<file path="src/rtl/axis_multi_tone_generator.sv">
// Multi-channel AXI-Stream tone source: per-channel phase accumulators, interleaved beats, packet TLAST.
// Optional macro TONE_GEN_SIGNED_EN selects two's-complement samples instead of offset binary.
module axis_multi_tone_generator #(
    parameter int AXIS_DATA_WIDTH = 32,
    parameter int AXIS_KEEP_WIDTH = AXIS_DATA_WIDTH / 8,
    parameter int SAMPLE_WIDTH    = 16,
    parameter int ACC_WIDTH       = 32,
    parameter int NUM_CHANNELS    = 2,
    parameter int PACKET_SIZE     = 256
) (
    input  logic                              clk,
    input  logic                              resetn,
    input  logic                              cfg_enable,
    input  logic [1:0]                        cfg_waveform,
    input  logic [NUM_CHANNELS*ACC_WIDTH-1:0] cfg_increment,
    output logic [AXIS_DATA_WIDTH-1:0]        axis_tdata,
    output logic                              axis_tvalid,
    input  logic                              axis_tready,
    output logic                              axis_tlast,
    output logic [AXIS_KEEP_WIDTH-1:0]        axis_tkeep
);

    localparam int CH_W  = (NUM_CHANNELS > 1) ? $clog2(NUM_CHANNELS) : 1;
    localparam int CNT_W = (PACKET_SIZE > 1) ? $clog2(PACKET_SIZE) : 1;
    localparam logic [CH_W-1:0]  LAST_CH   = CH_W'(NUM_CHANNELS - 1);
    localparam logic [CNT_W-1:0] LAST_BEAT = CNT_W'(PACKET_SIZE - 1);

    typedef enum logic {IDLE, RUN} state_t;
    typedef enum logic [1:0] {WAVE_SAW, WAVE_SQUARE, WAVE_TRIANGLE, WAVE_SILENCE} wave_t;

    state_t                     state, state_n;
    wave_t                      wave_l, wave_n;
    logic [ACC_WIDTH-1:0]       acc   [NUM_CHANNELS];
    logic [ACC_WIDTH-1:0]       acc_n [NUM_CHANNELS];
    logic [ACC_WIDTH-1:0]       inc_l [NUM_CHANNELS];
    logic [ACC_WIDTH-1:0]       inc_n [NUM_CHANNELS];
    logic [CH_W-1:0]            ch, ch_n, ch_nx;
    logic [CNT_W-1:0]           cnt, cnt_n, cnt_nx;
    logic [ACC_WIDTH-1:0]       adv, acc_nx;
    logic [AXIS_DATA_WIDTH-1:0] tdata_r, tdata_n;
    logic                       tvalid_r, tvalid_n, tlast_r, tlast_n;

    function automatic logic [AXIS_DATA_WIDTH-1:0] fmt(input logic [ACC_WIDTH-1:0] a,
                                                       input wave_t w);
        logic [SAMPLE_WIDTH-1:0] s;
        logic [SAMPLE_WIDTH-1:0] top;
        logic [SAMPLE_WIDTH-1:0] t;
        top = a[ACC_WIDTH-1 -: SAMPLE_WIDTH];
        t   = a[ACC_WIDTH-2 -: SAMPLE_WIDTH];
        case (w)
            WAVE_SAW:      s = top;
            WAVE_SQUARE:   s = a[ACC_WIDTH-1] ? '1 : '0;
            WAVE_TRIANGLE: s = a[ACC_WIDTH-1] ? ~t : t;
            default:       s = '0;
        endcase
`ifdef TONE_GEN_SIGNED_EN
        s[SAMPLE_WIDTH-1] = ~s[SAMPLE_WIDTH-1];
        fmt = (w == WAVE_SILENCE) ? '0 : AXIS_DATA_WIDTH'($signed(s));
`else
        fmt = AXIS_DATA_WIDTH'(s);
`endif
    endfunction

    always_comb begin
        state_n  = state;
        wave_n   = wave_l;
        acc_n    = acc;
        inc_n    = inc_l;
        ch_n     = ch;
        cnt_n    = cnt;
        tdata_n  = tdata_r;
        tvalid_n = tvalid_r;
        tlast_n  = tlast_r;
        ch_nx    = (ch == LAST_CH) ? '0 : ch + 1'b1;
        cnt_nx   = (cnt == LAST_BEAT) ? '0 : cnt + 1'b1;
        adv      = acc[ch] + inc_l[ch];
        acc_nx   = (NUM_CHANNELS == 1) ? adv : acc[ch_nx];

        case (state)
            IDLE: begin
                tvalid_n = 1'b0;
                tlast_n  = 1'b0;
                if (cfg_enable) begin
                    // Packets end on a frame boundary, so ch is already 0 here.
                    state_n  = RUN;
                    wave_n   = wave_t'(cfg_waveform);
                    for (int unsigned c = 0; c < NUM_CHANNELS; c++)
                        inc_n[c] = cfg_increment[c*ACC_WIDTH +: ACC_WIDTH];
                    tvalid_n = 1'b1;
                    tdata_n  = fmt(acc[0], wave_t'(cfg_waveform));
                    tlast_n  = (cnt == LAST_BEAT);
                end
            end
            default: begin
                if (tvalid_r && axis_tready) begin
                    acc_n[ch] = adv;
                    ch_n      = ch_nx;
                    cnt_n     = cnt_nx;
                    if (ch == LAST_CH) begin
                        wave_n = wave_t'(cfg_waveform);
                        for (int unsigned c = 0; c < NUM_CHANNELS; c++)
                            inc_n[c] = cfg_increment[c*ACC_WIDTH +: ACC_WIDTH];
                    end
                    if (tlast_r && !cfg_enable) begin
                        state_n  = IDLE;
                        tvalid_n = 1'b0;
                        tlast_n  = 1'b0;
                    end else begin
                        tdata_n = fmt(acc_nx, wave_n);
                        tlast_n = (cnt_nx == LAST_BEAT);
                    end
                end
            end
        endcase
    end

    always_ff @(posedge clk) begin
        if (!resetn) begin
            state    <= IDLE;
            wave_l   <= WAVE_SAW;
            for (int unsigned c = 0; c < NUM_CHANNELS; c++) begin
                acc[c]   <= '0;
                inc_l[c] <= '0;
            end
            ch       <= '0;
            cnt      <= '0;
            tdata_r  <= '0;
            tvalid_r <= 1'b0;
            tlast_r  <= 1'b0;
        end else begin
            state    <= state_n;
            wave_l   <= wave_n;
            acc      <= acc_n;
            inc_l    <= inc_n;
            ch       <= ch_n;
            cnt      <= cnt_n;
            tdata_r  <= tdata_n;
            tvalid_r <= tvalid_n;
            tlast_r  <= tlast_n;
        end
    end

    assign axis_tdata  = tdata_r;
    assign axis_tvalid = tvalid_r;
    assign axis_tlast  = tlast_r;
    assign axis_tkeep  = '1;

endmodule

</file>
<file path="config.mk">
export PLATFORM = asap7
export DESIGN_NAME = axis_multi_tone_generator
export DESIGN_NICKNAME = d
export VERILOG_FILES = /design/src/rtl/axis_multi_tone_generator.sv
export SDC_FILE = /design/constraint.sdc
export NUM_CORES = 1
export LEC_CHECK = 0
export ABC_AREA = 1
export BUFFER_PORTS_ARGS = -buffer_cell BUFx4_ASAP7_75t_R
export CELL_PAD_IN_SITES_DETAIL_PLACEMENT = 1
export CELL_PAD_IN_SITES_GLOBAL_PLACEMENT = 2
export CORE_AREA = 1 1 27 16.8
export CORNER = TC
export CTS_CLUSTER_DIAMETER = 50
export DETAILED_ROUTE_END_ITERATION = 12
export DIE_AREA = 0 0 28 17.8
export GPL_TIMING_DRIVEN = 1
export PLACE_DENSITY_LB_ADDON = 0.1
export SLEW_MARGIN = 20
export SYNTH_ARGS = -nofsm -noshare
export SYNTH_HDL_FRONTEND = slang
export SYNTH_SLANG_ARGS = --single-unit
</file>
<file path="constraint.sdc">
# times in ps, capacitances in fF
create_clock -name clk -period 1270 [get_ports clk]
set_clock_uncertainty 5 [all_clocks]
set_input_delay 190.5 -clock clk [delete_from_list [all_inputs] [get_ports clk]]
set_output_delay 190.5 -clock clk [all_outputs]
set_load 2 [all_outputs]
</file>
---- Yosys cells after proc, flatten, opt, wreduce, memory -nomap -nowiden ----
Cells that the tools add are included.
word-level totals
  latch bits .............................. 0
  bits in read-only memories .............. 0
  memories ................................ 0
  register bits after elaboration ......... 174
  memory bits (writable) .................. 0
operators by class
  add/subtract/negate cells ............... 3
  $mul .................................... 0
  shift-type cells ........................ 0
  bitwise logic cells ..................... 4
  reduce and logical (&&, ||, !) cells .... 12
  div/mod/pow operators ................... 0
  magnitude comparators ................... 3
  mux-type cells .......................... 45
  equal/unequal tests ..................... 10
operators with widths
  operator                                                                       count
  32-bit two-way mux                                                             14
  64-bit two-way mux                                                             4
  16-bit case mux with 3 select lines                                            2
  64-bit bitwise mux                                                             1
  16-bit two-way mux                                                             4
  32-bit adder                                                                   1
  32-bit demux with 1-bit select                                                 1
  16-bit NOT                                                                     2
  8-bit == test (second input constant)                                          2
  1-bit two-way mux                                                              12
  2-bit two-way mux                                                              6
  8-bit by 1-bit adder with 8-bit output (second input constant)                 1
  8-bit two-way mux                                                              1
  2-bit by 1-bit != test with 1-bit output (second input constant)               3
  2-bit AND reduction                                                            3
  3-bit AND reduction                                                            2
  2-bit by 1-bit == test with 1-bit output (second input constant)               2
  2-bit == test (second input constant)                                          2
  2-bit greater-or-equal comparator (second input constant)                      2
  2-bit zero test                                                                2
  1-bit NOT with 2-bit output                                                    2
  1-bit logical AND                                                              3
  2-bit by 1-bit less-than comparator with 1-bit output (second input constant)  1
  2-bit != test (second input constant)                                          1
  other kinds (3)                                                                3

---- Longest topological paths before layout ----
  depth in word-level cells ............... 12
  mapped depth ............................ 16
  mapped depth without buffers ............ 13

---- Worst setup path after synthesis ----
Ideal clock, no wire load.
  path kind ............................... input to register
  start ................................... input axis_tready
  end ..................................... register inc_l[35] (netlist name)
  data required time ...................... 1244.9 ps
  data arrival time ....................... 434.6 ps
  setup slack ............................. 810.3 ps
  stages .................................. 10
  path buffers ............................ 4
  path through ............................ AND3x1 > BUFx3 > AND2x2 > BUFx3 > INVx1 > AND2x2 > BUFx3 > BUFx3 > NAND2x1 > OA211x2
between the ends
  word-level cells in the longest chain between the ends .. 3
ends and longest elaborated chain
  what                                                       line  source
  start, declared                                            18    input logic axis_tready,
  1-bit logical AND                                          95    if (tvalid_r && axis_tready) begin
  2-bit by 1-bit != test with 1-bit output (no source line)  n/a
  3-bit AND reduction (no source line)                       n/a
  end signal, assigned                                       134   inc_l <= inc_n;
  end, declared                                              35    logic [ACC_WIDTH-1:0] inc_l [NUM_CHANNELS];
No other way between the ends.
A chain may end at the register's enable or synchronous reset.

---- Worst setup path in the final report ----
  start ................................... register ch
  end ..................................... register inc_l[15] (netlist name)
between the ends
  word-level cells in the longest chain between the ends .. 2
ends and longest elaborated chain
  what                                                       line  source
  start, declared                                            37    logic [CH_W-1:0] ch, ch_n, ch_nx;
  start signal, assigned                                     135   ch <= ch_n;
  2-bit by 1-bit != test with 1-bit output (no source line)  n/a
  3-bit AND reduction (no source line)                       n/a
No other way between the ends.

==> flow_summary_export.csv <==
group,metric,value,unit
pwr,switching_share,34.86,%
place,dp_hpwl,3210,um
clock_tree,cts_made_buffers,17,
grt,grt_overflow,0,
synthesis,synth_most_common_cell,"NAND2x1",
clock_tree,cts_setup_buffers,0,
synthesis,synth_area_leaders,"DFFHQNx1, NAND2x1, OAI21x1",
synthesis,synth-warning-count,1,
grt,grt_first_pass_wirelength,6250,um
critical_path,cp_slowest_cell,"DFFHQNx3",
critical_path,cp-start-kind,"flip-flop",
pwr,p_per_area,2599,nW/um2
sta,timing.hold.ws,46.85,ps
sta,final_max_slew_viol_count,0,
layout,fill_cells,2685,
layout,drive_above_1_share,25.49,%
pwr,p_leak,162.8,nW
pwr,clockPowerShare,37.8,%
sta,tightest_slew,257.0,ps
routing,postRouteAntennaNets,0,
sta,setup_viol,0,
grt,grt_pass1_vias,11060,
routing,drtIter0Drc,233,
critical_path,worstPathMaxFanout,66,
pwr,pwr-share-seq,34.7,%
routing,viasPerCell,7.538,
job,drv_cap,0,
layout,finalInstanceArea,187.3,um2
floorplan,core_area,406.8,um2
floorplan,num_rows,58,
pwr,switching_power,0.0001697,W
synthesis,yosys_register_bits,158,
clock_tree,clkTransAtPathRegs,15,ps
critical_path,slowest_delay,137,ps
clock_tree,tritoncts,"done",
layout,num_antenna_cells,0,
sta,fin_crit_sh,51.04,%
critical_path,cp_num_buf_inv,5,
routing,vias,12340,
clock_tree,cts_max_path_buffers,2,
sta,max-slew-margin-rel,19.68,%
place,dpl_cell_area,177.7,um2
critical_path,startpoint,"ch",
synthesis,syn_inst,1438,
synthesis,synthArstFlopShare,0,%
min_path,hold_path.startpoint,"acc[1]",
synthesis,synth_area,171.8,um2
routing,first_pass_iters,4,
floorplan,dieWidth,28,um
critical_path,crit_type,"reg -> reg",
place,gp_congestion,0.5739,
grt,grt_use_total,9.970,%
layout,areaGrowthSynthToFinish,9.003,%
synthesis,ys.flop_type,"DFFHQNx1",
critical_path,r2r_slack,622,ps
layout,fin_nets,1549,
synthesis,netlist.area_leader.share,26.81,%
place,io_buffers,87,
clock_tree,clock_sinks,158,
critical_path,crit_arrival,711,ps
outcome,status,"finished clean",
sta,hold_violations,0,
pwr,comb_power_share,27.5,%
clock_tree,clk_latency,84,ps
clock_tree,cts-root-buf,"BUFx8",
synthesis,yosysTopAreaCell,"DFFHQNx1",
critical_path,rr_worst_depth,9,
synthesis,synth.avg_cell_area,0.1195,um2
sta,clock.fmax,1543,MHz
critical_path,required,1333,ps
routing,totalWireLength,4131,um
clock_tree,ctsHoldBuffers,0,
sta,rsz0062_at_grt,"false",
min_path,min_to,"acc[1]",
routing,post-route-drc-count,0,
critical_path,end_kind,"flip-flop",
floorplan,die_area,498.4,um2
grt,grt_max_degree,129,
critical_path,rr_startpoint,"ch",
critical_path,crit_chain,"INVx2, AND2x2, INVx1, AND2x2, BUFx6f, BUFx24, BUFx16f, NAND2x1, OA211x2",
layout,finish.utilization,46.05,%
pwr,ir_drop,1.216,mV
synthesis,yosysUniqueCellTypes,37,
clock_tree,cts_resized,0,
sta,period_minus_slack,648.2,ps
synthesis,seq_area_frac_synth,26.81,%
floorplan,pin_count,108,
routing,post_drt_wl_per_cell,2.524,um
min_path,min_path_cells,1,
clock_tree,ctsHtreeMaxLevel,4,
floorplan,start_util,42.24,%
floorplan,die_y,17.80,um
synthesis,ys_top_cells_by_count,"NAND2x1, DFFHQNx1, INVx1",
pwr,p_int,0.0003169,W
critical_path,cp_common_cell,"AND2x2",
min_path,min_path_type,"reg -> reg",
critical_path,cp_top_family,"buffers and inverters",
sta,finalSetupTns,0,ps
critical_path,r2r-end,"inc_l[15]",
placed cells by master, fill, tap and decap left out, types with 6 or more instances in the layout:
cell type | netlist | routed
AO21x1 | 104 | 104
BUFx3 | 14 | 6
OA211x2 | 79 | 79
OA21x2 | 34 | 34
NOR2x1 | 113 | 113
BUFx16f | 0 | 17
NAND2x2 | 13 | 13
OAI22x1 | 8 | 8
NAND2x1 | 248 | 248
XOR2x2 | 42 | 42
XNOR2x2 | 31 | 31
TIELOx1 | 1 | 16
INVx1 | 156 | 155
AOI221x1 | 7 | 7
OR3x1 | 18 | 18
AO221x1 | 8 | 8
INVx2 | 9 | 10
NOR2x2 | 13 | 13
DFFHQNx1 | 158 | 157
NAND3x1 | 8 | 8
AOI21x1 | 123 | 123
BUFx4 | 0 | 87
AND2x2 | 17 | 17
OAI21x1 | 124 | 124
registers in the layout, summed over array words and instances, names as in the netlist:
register     flops
ch               1
acc             64
wave_l           2
cnt              8
state            1
axis_tdata      16
axis_tlast       1
inc_l           64
axis_tvalid      1
worst reg2reg max path, delay by kind of cell (launching register included):
kind / cells / stage delay (ps)
buffers and inverters: 5 / 320
and+or+nand+nor: 3 / 147
AOI/OAI and AO/OA: 1 / 28
DFF: 1 / 137
cell type report:
type	count	area [um2]	share of cell area (%)
clock buffers	18	5.511	2.943
clock inverters	14	3.353	1.790
inverters	165	7.363	3.931
multi-input cells	1018	109.2	58.32
flip-flops and latches	158	46.10	24.61
well taps	146	4.257	2.273
tie cells	20	0.8748	0.4671
repair buffers	98	10.60	5.659
metal layers:
layer / wire length (um) / share of wire [%] / up-vias / GRT usage [%]
M1: - / - / 4782 / -
M2: 2199 / 53 / 6985 / 29.61
M3: 1566 / 38 / 486 / 14.92
M4: 285 / 6.9 / 86 / 2.968
M5: 79 / 1.9 / 0 / 1.851
M6: 0 / 0 / 0 / 0
M7: 0 / 0 / - / 0
worst max path at each step:
stage,cells after the start,slack [ps],end
after CTS,14,641,acc[58]
final,9,622,inc_l[15]
after floorplan,10,810,inc_l[35]
after global placement,8,633,inc_l[0]
after global routing,14,605,acc[58]
after detailed placement,8,621,inc_l[32]
metrics by stage:
step	instances	total power, W	setup slack (ps)
global placement	1603	0.0003051	633.5
finish	1637	0.0004868	621.8
detailed placement	1603	0.0003061	621.1
global route	1637	0.0005015	605.3
CTS	1635	0.0004886	641.3
floorplan	1456	0.0002869	810.3
power by group through the flow:
stage          logic (W)  registers [W]  clock network, W
2_1_floorplan   0.000115       0.000172                 0
3_3_place_gp    0.000131       0.000174                 0
3_5_place_dp    0.000133       0.000174                 0
4_1_cts         0.000133       0.000169          0.000187
5_1_grt         0.000140       0.000169          0.000192
6_report        0.000134       0.000169          0.000184
cell families (layout without fill, tap and decap cells):
family | count (synthesis) | count (layout) | synth area share [%]
compound gates | 499 | 499 | 32.58
fa+ha+maj | 1 | 1 | 0.1188
other cells | 2 | 20 | 0.05091
xor+xnor | 76 | 76 | 7.119
flops | 158 | 158 | 26.81
simple gates | 442 | 442 | 23.75
buf+inv | 260 | 295 | 9.563
Note: power is estimated with default switching activity, not from simulation.
